===== src/rtl/conv_stream_rx.sv =====
// Receiver/checker for the conv core output frame stream: framing FSM, geometry checks, sticky errors, per-frame stats.
// Optional per-frame pixel checksum output enabled by defining CONV_RX_CHECKSUM_EN.
module conv_stream_rx #(
  parameter int DW    = 16,
  parameter int EXP_W = 30,
  parameter int EXP_H = 33,
  parameter int CW    = 12
) (
  input  logic          clk,
  input  logic          rst_n,
  input  logic [DW-1:0] pix_in,
  input  logic          valid_in,
  input  logic          frame_start_in,
  input  logic          line_start_in,
  input  logic          frame_end_in,
  input  logic          err_clr,
  output logic          frame_done,
  output logic [15:0]   frame_cnt,
  output logic [CW-1:0] lines_rcvd,
  output logic [CW-1:0] last_width,
  output logic [3:0]    err_flags,
  output logic          busy,
`ifdef CONV_RX_CHECKSUM_EN
  output logic [31:0]   checksum,
`endif
  output logic [1:0]    state_dbg
);

  // Stream contract: no backpressure. A beat is transferred on every rising
  // edge where valid_in=1; line_start_in/frame_end_in qualify that beat only.
  typedef enum logic [1:0] {S_IDLE = 2'd0, S_ARMED = 2'd1, S_IN_FRAME = 2'd2} state_t;

  localparam logic [CW-1:0] EXP_W_C = CW'(EXP_W);
  localparam logic [CW-1:0] EXP_H_C = CW'(EXP_H);

  state_t        state_q, state_d;
  logic [CW-1:0] pix_q, pix_d, line_q, line_d;
  logic [CW-1:0] lines_q, lines_d, lastw_q, lastw_d;
  logic [15:0]   frame_cnt_q, frame_cnt_d;
  logic [3:0]    err_q, err_d, new_err;
  logic          done_q, done_d;
  logic          in_frame, closing, beat_ok;
  logic [CW-1:0] beat_pix, beat_line;

  function automatic logic [CW-1:0] sat_inc(input logic [CW-1:0] v);
    return (v == '1) ? v : v + 1'b1;
  endfunction

  always_comb begin
    state_d     = state_q;
    pix_d       = pix_q;
    line_d      = line_q;
    lines_d     = lines_q;
    lastw_d     = lastw_q;
    frame_cnt_d = frame_cnt_q;
    done_d      = 1'b0;
    new_err     = '0;
    beat_ok     = 1'b0;
    beat_pix    = pix_q;
    beat_line   = line_q;
    in_frame    = (state_q != S_IDLE);
    closing     = valid_in && frame_end_in && in_frame;

    if (frame_start_in && in_frame && !closing) begin
      // Restart abandons the open frame; any beat in this cycle belongs to nothing.
      new_err[3] = 1'b1;
      state_d    = S_ARMED;
      pix_d      = '0;
      line_d     = '0;
    end else begin
      if (valid_in && !in_frame) begin
        new_err[2] = 1'b1;
      end else if (valid_in) begin
        beat_ok = 1'b1;
        if (state_q == S_ARMED) begin
          if (!line_start_in) new_err[0] = 1'b1;
          beat_line = {{(CW-1){1'b0}}, 1'b1};
          beat_pix  = {{(CW-1){1'b0}}, 1'b1};
        end else if (line_start_in) begin
          if (pix_q != EXP_W_C) new_err[0] = 1'b1;
          beat_line = sat_inc(line_q);
          beat_pix  = {{(CW-1){1'b0}}, 1'b1};
        end else begin
          beat_pix  = sat_inc(pix_q);
        end
        pix_d   = beat_pix;
        line_d  = beat_line;
        state_d = S_IN_FRAME;
        if (frame_end_in) begin
          if (beat_pix != EXP_W_C)  new_err[0] = 1'b1;
          if (beat_line != EXP_H_C) new_err[1] = 1'b1;
          lines_d     = beat_line;
          lastw_d     = beat_pix;
          done_d      = 1'b1;
          frame_cnt_d = frame_cnt_q + 16'd1;
          state_d     = S_IDLE;
        end
      end
      // A start coinciding with a closing beat simply re-arms after the close.
      if (frame_start_in) begin
        state_d = S_ARMED;
        pix_d   = '0;
        line_d  = '0;
      end
    end

    err_d = (err_clr ? 4'b0000 : err_q) | new_err;
  end

  always_ff @(posedge clk or negedge rst_n) begin
    if (!rst_n) begin
      state_q     <= S_IDLE;
      pix_q       <= '0;
      line_q      <= '0;
      lines_q     <= '0;
      lastw_q     <= '0;
      frame_cnt_q <= '0;
      err_q       <= '0;
      done_q      <= 1'b0;
    end else begin
      state_q     <= state_d;
      pix_q       <= pix_d;
      line_q      <= line_d;
      lines_q     <= lines_d;
      lastw_q     <= lastw_d;
      frame_cnt_q <= frame_cnt_d;
      err_q       <= err_d;
      done_q      <= done_d;
    end
  end

`ifdef CONV_RX_CHECKSUM_EN
  logic [31:0] acc_q, acc_d, chk_q, chk_d;

  always_comb begin
    acc_d = acc_q;
    chk_d = chk_q;
    if (beat_ok) acc_d = acc_q + 32'(pix_in);
    if (closing) chk_d = acc_d;
    if (frame_start_in) acc_d = '0;
  end

  always_ff @(posedge clk or negedge rst_n) begin
    if (!rst_n) begin
      acc_q <= '0;
      chk_q <= '0;
    end else begin
      acc_q <= acc_d;
      chk_q <= chk_d;
    end
  end

  assign checksum = chk_q;
`else
  logic unused_pix;
  assign unused_pix = ^{pix_in, beat_ok};
`endif

  assign frame_done = done_q;
  assign frame_cnt  = frame_cnt_q;
  assign lines_rcvd = lines_q;
  assign last_width = lastw_q;
  assign err_flags  = err_q;
  assign busy       = (state_q != S_IDLE);
  assign state_dbg  = state_q;

endmodule


===== config.mk =====
export PLATFORM = ihp-sg13g2
export DESIGN_NAME = conv_stream_rx
export DESIGN_NICKNAME = d
export VERILOG_FILES = /design/src/rtl/conv_stream_rx.sv
export SDC_FILE = /design/constraint.sdc
export NUM_CORES = 1
export LEC_CHECK = 0
export BUFFER_PORTS_ARGS = -buffer_cell sg13g2_buf_4
export CORE_ASPECT_RATIO = 0.75
export CORE_MARGIN = 25
export CORE_UTILIZATION = 45
export DETAILED_ROUTE_END_ITERATION = 10
export PLACE_DENSITY_LB_ADDON = 0.12
export SLEW_MARGIN = 20
export SYNTH_ARGS = -nofsm -noshare
export SYNTH_HDL_FRONTEND = slang
export SYNTH_SLANG_ARGS = --single-unit

===== constraint.sdc =====
create_clock -name clk -period 1.7 [get_ports clk]
set_input_delay 0.51 -clock clk [delete_from_list [all_inputs] [get_ports clk]]
set_output_delay 0.51 -clock clk [all_outputs]
set_load 0.05 [all_outputs]

==> impl_metrics.csv, run 1 <==
group,metric,value,unit
outcome,status,"finished with violations",
outcome,failed_checks,"max-fanout violations",
timing,fmax,0.7014,GHz
die,die_h,154.5,um
global_routing,grt.overflow.total,0,
clocking,cts-root-buf,"buf_8",
die,ios,71,
yosys,synthTopCellsByCount,"dfrbpq_1, nand2_1, o21ai_1, a21oi_1",
timing,hold_viol_final,0,
setup_path,path_cells,"nand4_1, nor4_2, and3_1, or2_1, a22oi_1",
timing,rsz0062_at_grt,"no",
timing,setup_violations,0,
yosys,synthTopCellsByArea,"dfrbpq_1, o21ai_1, xnor2_1, nand2_1, a21oi_1",
power_and_ir_drop,cellLeakagePower,420.9,nW
timing,setup_tns,0,ns
clocking,numCtsBuffers,17,
power_and_ir_drop,ir_drop,7.432,mV
yosys,ys_warn_count,1,
yosys,synth_nets,417,
yosys,yosysSeqAreaShare,53.12,%
finish,area_growth,26.96,%
route,drc,0,
power_and_ir_drop,p_sw,0.0009550,W
finish,fillers,755,
placed_design,gp_congestion,0.5316,
route,vias,3159,
die,dieArea,29240,um^2
route,wl_metal4,97,um
clocking,insertion_delay,0.30,ns
placed_design,hpwl,10550,um
finish,nets,517,
yosys,yosys.area.top_type_share,53.12,%
setup_path,worstPathArrival,1.58,ns
power_and_ir_drop,switching_share,19.38,%
yosys,synth.distinct_cells,30,
global_routing,grt_pass1_vias,3287,
run,drv_cap,0,
yosys,synth.cell_area,6548,um^2
power_and_ir_drop,combPwrFrac,9.5,%
setup_path,crit_type,"reg -> reg",
yosys,syn_inst,394,
clocking,htreeDepth,4,
die,start_util,46.25,%
timing,timing.slew.headroom,83.60,%
placed_design,dpl-instance-area,7515,um^2
clocking,clkTransAtPathRegs,0.03,ns
global_routing,grt_first_pass_wirelength,21610,um
global_routing,grt_max_degree,17,
timing,finalCritPeriodShare,83.87,%
clocking,cts_tree,"done",
timing,fin_crit,1.426,ns
route,avgViaCountPerCell,6.305,
setup_path,crit_required,1.85,ns
yosys,synth.most_common_cell,"dfrbpq_1",
clocking,cts_resized,0,
power_and_ir_drop,p_per_area,592.6,nW/um^2
power_and_ir_drop,pwr-share-seq,49.8,%
die,dieWidth,189.3,um
setup_path,crit_fanout,8,
die,tapCellCount,0,
timing,finClkSkew,0.008841,ns
clocking,clkSinkCount,71,
finish,final_area,8314,um^2
yosys,yosysTopAreaCell,"dfrbpq_1",
timing,worstMarginPinSlew,0.4112,ns
setup_path,cpPeakStageDelay,0.35,ns
timing,slew_violations,0,
yosys,ys_seq_elements,71,
setup_path,crit_slowest_cell,"nand4_1",
finish,diodes,0,
route,wl_metal3,7263,um
timing,drv_fanout,1,
global_routing,grtUsageTotal,6.458,%
route,routed_wl,13640,um
route,post_drt_wl_per_cell,27.23,um
power_and_ir_drop,pwr-share-clk,40.7,%
route,firstDrtPassIters,4,
route,wl_metal2,6283,um
clocking,clockBufferDepth,2,
route,antenna_left,0,
finish,fin_util,58.72,%
route,drtIter0Drc,124,
setup_path,start_kind,"flop",
power_and_ir_drop,power.total,0.004927,W
finish,drive_above_1_share,16.97,%
die,rows,27,
yosys,avgSynthCellArea,16.62,um^2
global_routing,antenna_found_initial,0,
power_and_ir_drop,p_int,0.003972,W
clocking,cts_setup_buffers,0,
placed_design,portBuffers,54,
yosys,synth_ff_type,"dfrbpq_1",
die,core,14160,um^2
hold_path,hp-class,"reg -> reg",
clocking,cts_hold_buf,0,
setup_path,endpoint_kind,"flop",
-- metal layers --
metal | global-route usage (%) | vias up | share of wire [%]
Metal5 | 0 | - | 0
Metal4 | 0 | 0 | 0.71
Metal3 | 11.92 | 34 | 53
Metal2 | 14.10 | 1485 | 46
Metal1 | - | 1640 | -
-- stage by stage --
| stage | hold WS, ns | setup slack, ns | std cells |
|---|---|---|---|
| 4_1_cts | 0.2834 | 0.2847 | 501 |
| 3_5_place_dp | 0.2756 | 0.06617 | 475 |
| 6_report | 0.2808 | 0.2742 | 501 |
| 2_1_floorplan | 0.2841 | 0.1948 | 394 |
| 3_3_place_gp | 0.2724 | 0.09350 | 475 |
| 5_1_grt | 0.2931 | 0.1439 | 501 |
-- cells in the final DEF, fill, tap and decap left out, drive strengths merged, types with 5 or more instances in the layout --
| cell type | n |
|---|---|
| and4 | 6 |
| o21ai | 40 |
| nor4 | 6 |
| buf | 116 |
| a22oi | 7 |
| nand4 | 14 |
| nand3 | 23 |
| inv | 33 |
| nor2 | 24 |
| nor3 | 23 |
| nand2 | 41 |
| a21oi | 30 |
| or2 | 10 |
| dfrbpq | 71 |
| nand2b | 5 |
| a21o | 5 |
| and2 | 6 |
| xnor2 | 21 |
-- cells by family (layout without fill, tap and decap cells) --
group	Yosys count	after routing	synth area share, %
AND/OR/NAND/NOR	169	169	23.89
XOR/XNOR	24	24	5.320
AO/OA/AOI/OAI	86	86	12.71
multiplexers	2	2	0.5542
buffers and inverters	42	149	4.406
flip-flops	71	71	53.12
-- critical path: cells and delay by family, from the launching register on --
| family | cells | cell delay, ns |
|---|---|---|
| and+or+nand+nor | 4 | 0.96 |
| DFF | 1 | 0.26 |
| AOI/OAI and AO/OA | 1 | 0.07 |
-- state kept, by name (all words and copies together), names as in the netlist --
name,flops
last_width,12
line_q,12
err_flags,4
frame_done,1
lines_rcvd,12
frame_cnt,16
state_dbg,2
pix_q,12
-- final timing paths --
check	from	endpoint	slack (ns)	depth (start not counted)
max	line_q[7]	err_flags[1]	0.27	5
min	frame_cnt[15]	frame_cnt[15]	0.28	1
max reg2reg	line_q[7]	err_flags[1]	0.27	5
min reg2reg	frame_cnt[15]	frame_cnt[15]	0.28	1
max in group asynchronous	rst_n	lines_rcvd[2]	0.82	3
min in group asynchronous	rst_n	last_width[0]	0.44	1
-- power groups by stage --
stage	Combinational (W)	Clock (W)	Sequential [W]
2_1_floorplan	0.000121	0	0.00261
3_3_place_gp	0.000471	0	0.00247
3_5_place_dp	0.000473	0	0.00247
4_1_cts	0.000475	0.00204	0.00246
5_1_grt	0.000502	0.00211	0.00247
6_report	0.000467	0.00201	0.00245
-- cell type report --
type | instances | area (um^2) | area share (%)
clock buffer | 17 | 749.3 | 9.014
inverter | 24 | 130.6 | 1.571
multi-input combinational | 281 | 2781 | 33.46
sequential | 71 | 3478 | 41.84
timing repair buffer | 99 | 1125 | 13.53
clock inverter | 9 | 48.99 | 0.5893
(Power assumes the default switching activity.)
==> run 2, diff against run 1 <==
--- a/config.mk
+++ b/config.mk
@@ -5,6 +5,7 @@
 export SDC_FILE = /design/constraint.sdc
 export NUM_CORES = 1
 export LEC_CHECK = 0
+export ABC_AREA = 1
 export BUFFER_PORTS_ARGS = -buffer_cell sg13g2_buf_4
 export CORE_ASPECT_RATIO = 0.75
 export CORE_MARGIN = 25
==> constraint.sdc (replaced) <==
create_clock -name clk -period 1.4 [get_ports clk]
set_input_delay 0.42 -clock clk [delete_from_list [all_inputs] [get_ports clk]]
set_output_delay 0.42 -clock clk [all_outputs]
set_load 0.05 [all_outputs]
==> run 2 against run 1 <==
The flow finishes with violations (max-fanout violations, negative setup slack). Clock power fell by 28%. Combinational power rose by 91%. Worst hold slack got worse by 0.038 ns. Power rose by 9.8%. Register-to-register slack got worse by 0.32 ns. Worst setup slack got worse by 0.32 ns. Routed wire length fell by 5.4%. Clock-buffer cell count did not move. Critical path type unchanged.
==> impl_metrics.csv, run 2 <==
group,metric,value,unit
power_and_ir_drop,ir_drop,10.39,mV
route,avgViaCountPerCell,5.480,
setup_path,worstPathArrival,1.67,ns
yosys,synth_ff_type,"dfrbpq_1",
setup_path,cpPeakStageDelay,0.19,ns
setup_path,r2r_cells,15,
yosys,synthTopCellsByCount,"dfrbpq_1, nand2_1, inv_1, o21ai_1, nor2_1",
route,antenna_left,0,
finish,nets,580,
placed_design,preCtsSetupSlack,-0.2229,ns
route,post_drt_wl_per_cell,22.87,um
setup_path,crit_top_cell,"nand2_2",
die,rows,26,
clocking,htreeDepth,4,
clocking,cts-root-buf,"buf_4",
power_and_ir_drop,cellLeakagePower,358.8,nW
power_and_ir_drop,switching_share,22.41,%
setup_path,critPathCapture,"err_flags[0]",
clocking,clkSinkCount,71,
global_routing,grtUsageTotal,6.288,%
timing,setup_ws,-0.04940,ns
clocking,cts_hold_buf,0,
placed_design,portBuffers,54,
route,firstDrtPassIters,4,
yosys,avgSynthCellArea,16.40,um^2
timing,drv_fanout,1,
setup_path,crit_fanout,3,
die,tapCellCount,0,
route,routed_wl,12900,um
global_routing,grt_max_degree,17,
die,core,13300,um^2
run,drv_cap,0,
timing,finClkSkew,0.003966,ns
setup_path,path_cells,"nand2_2, nor2_2, nand3_1, nor2_2, nand2_2, nor2_2, nand4_1, buf_2, buf_2, nand2_2, nand2_2, nor2_2, nand2_2, nand2_2, nand2_2",
setup_path,critPathLaunch,"pix_q[0]",
yosys,yosysSeqAreaShare,55.82,%
finish,drive_above_1_share,28.37,%
setup_path,regToRegStartpoint,"pix_q[0]",
clocking,clockBufferDepth,2,
yosys,ys_seq_elements,71,
finish,final_common_cell,"buf_1",
yosys,synth.cell_area,6231,um^2
outcome,failed_checks,"max-fanout violations, negative setup slack",
timing,whs,0.2432,ns
finish,diodes,0,
global_routing,grt_first_pass_wirelength,20350,um
placed_design,gp_congestion,0.5339,
yosys,syn_inst,380,
timing,fin_crit,1.449,ns
timing,finalCritPeriodShare,103.5,%
clocking,insertion_delay,0.33,ns
yosys,yosysTopAreaCell,"dfrbpq_1",
timing,fmax,0.6899,GHz
clocking,numCtsBuffers,17,
global_routing,grt_pass1_vias,3292,
placed_design,hpwl,10120,um
yosys,synth_nets,403,
setup_path,start_kind,"flop",
setup_path,crit_required,1.62,ns
yosys,yosys.area.top_type_share,55.82,%
setup_path,reg2reg_slack,-0.05,ns
timing,slew_violations,0,
route,drtIter0Drc,123,
finish,layout_common_cells,"buf_1, dfrbpq_1, buf_4",
power_and_ir_drop,p_per_area,636.3,nW/um^2
clocking,cts_tree,"done",
die,die_h,151.9,um
timing,hold_viol_final,0,
outcome,status,"finished with violations",
die,dieWidth,185.9,um
hold_path,hp-class,"in -> reg",
global_routing,antenna_found_initial,0,
die,dieArea,28230,um^2
power_and_ir_drop,pwr-share-clk,26.8,%
setup_path,crit_type,"reg -> reg",
die,start_util,46.84,%
die,ios,71,
timing,worstMarginPinSlew,0.2265,ns
yosys,synthTopCellsByArea,"dfrbpq_1, nand2_1, o21ai_1, a21oi_1, nor2_1",
timing,timing.slew.headroom,90.97,%
power_and_ir_drop,pwr-share-seq,56.7,%
global_routing,grt.overflow.total,0,
finish,largest_reg_flops,16,
setup_path,crit_slowest_cell,"dfrbpq_1",
yosys,ys_warn_count,1,
setup_path,endpoint_kind,"flop",
power_and_ir_drop,combPwrFrac,16.5,%
timing,rsz0062_at_grt,"yes",
power_and_ir_drop,p_int,0.004195,W
yosys,synth.most_common_cell,"dfrbpq_1",
route,drc,0,
yosys,synth.distinct_cells,23,
clocking,clkTransAtPathRegs,0.03,ns
timing,setup_violations,17,
power_and_ir_drop,p_sw,0.001212,W
route,vias,3091,
setup_path,timing.rr.end,"err_flags[0]",
finish,area_growth,36.40,%
[run 2: cell types whose count changed after synthesis, sizes merged, moves of 6 or more]
cell,delta
inv,+21
buf,-9
nand3,-9
a22oi,-7
nor3,-10
nor2,+17
nand2,+24
or2,-10
xnor2,-8
and4,-6
mux2,+7
[run 2: how the worst min path moves through the flow]
stage / depth (start not counted) / slack (ns) / to / from
finish: 2 / 0.24 / state_dbg[1] / frame_start_in
global route: 2 / 0.21 / state_dbg[1] / frame_start_in
CTS: 2 / 0.23 / state_dbg[1] / frame_start_in
detailed placement: 1 / 0.28 / frame_cnt[1] / frame_cnt[1]
global placement: 1 / 0.28 / frame_cnt[1] / frame_cnt[1]
floorplan: 2 / 0.28 / line_q[5] / line_q[5]
[run 2: critical path: cells and delay by family, from the launching register on]
family | cells | cell delay [ns]
flip-flops | 1 | 0.19
buffers and inverters | 2 | 0.19
AND/OR/NAND/NOR | 13 | 0.96
[run 2: what timing repair did]
| item | 4_1_cts | 5_1_grt |
|---|---|---|
| setup buffers | 1 | 15 |
| resized for setup | 0 | 58 |
| endpoints found under the setup margin | 7 | 34 |
| pin swaps | 0 | 21 |
[run 2: final cells by class]
| cell class | instances | area, um^2 |
|---|---|---|
| Multi-Input combinational cell | 255 | 2558 |
| Timing Repair Buffer | 167 | 1722 |
| Clock buffer | 17 | 391.9 |
| Inverter | 45 | 275.8 |
| Sequential cell | 71 | 3502 |
| Fill cell | 680 | 4805 |
| Clock inverter | 9 | 48.99 |
[run 2: stage by stage]
stage | setup TNS (ns) | utilization (%) | cells | cell area, um^2 | total power, W
final | -0.3204 | 63.88 | 564 | 8499 | 0.005408
after global routing | -3.060 | 63.88 | 564 | 8499 | 0.005619
after CTS | 0 | 61.35 | 549 | 8161 | 0.005384
after detailed placement | -3.681 | 57.98 | 522 | 7713 | 0.003933
after global placement | -2.721 | 57.98 | 522 | 7713 | 0.003925
after floorplan | -0.1871 | - | 380 | 6258 | 0.003549
[run 2: cells by family after synthesis]
group / after synthesis / share of synthesized area [%]
muxes: 9 / 2.621
and+or+nand+nor: 156 / 21.43
buffers and inverters: 54 / 5.096
DFF: 71 / 55.82
xor gates and xnor gates: 20 / 4.659
AOI/OAI and AO/OA: 70 / 10.37
[run 2: power by group through the flow]
stage / sequential [W] / clock, W / combinational [W]
4_1_cts: 0.00305 / 0.00147 / 0.000859
3_5_place_dp: 0.00308 / 0 / 0.000854
3_3_place_gp: 0.00308 / 0 / 0.000850
2_1_floorplan: 0.00336 / 0 / 0.000185
6_report: 0.00307 / 0.00145 / 0.000892
5_1_grt: 0.00309 / 0.00157 / 0.000961
[run 2: per-layer routing]
layer | wire (um) | global-route usage (%) | part of all wire, % | vias to the layer above
Metal2 | 6075 | 13.39 | 47 | 1386
Metal4 | 155 | 0 | 1.2 | 2
Metal1 | - | - | - | 1663
Metal5 | 13 | 0 | 0.10 | -
Metal3 | 6657 | 11.82 | 52 | 40
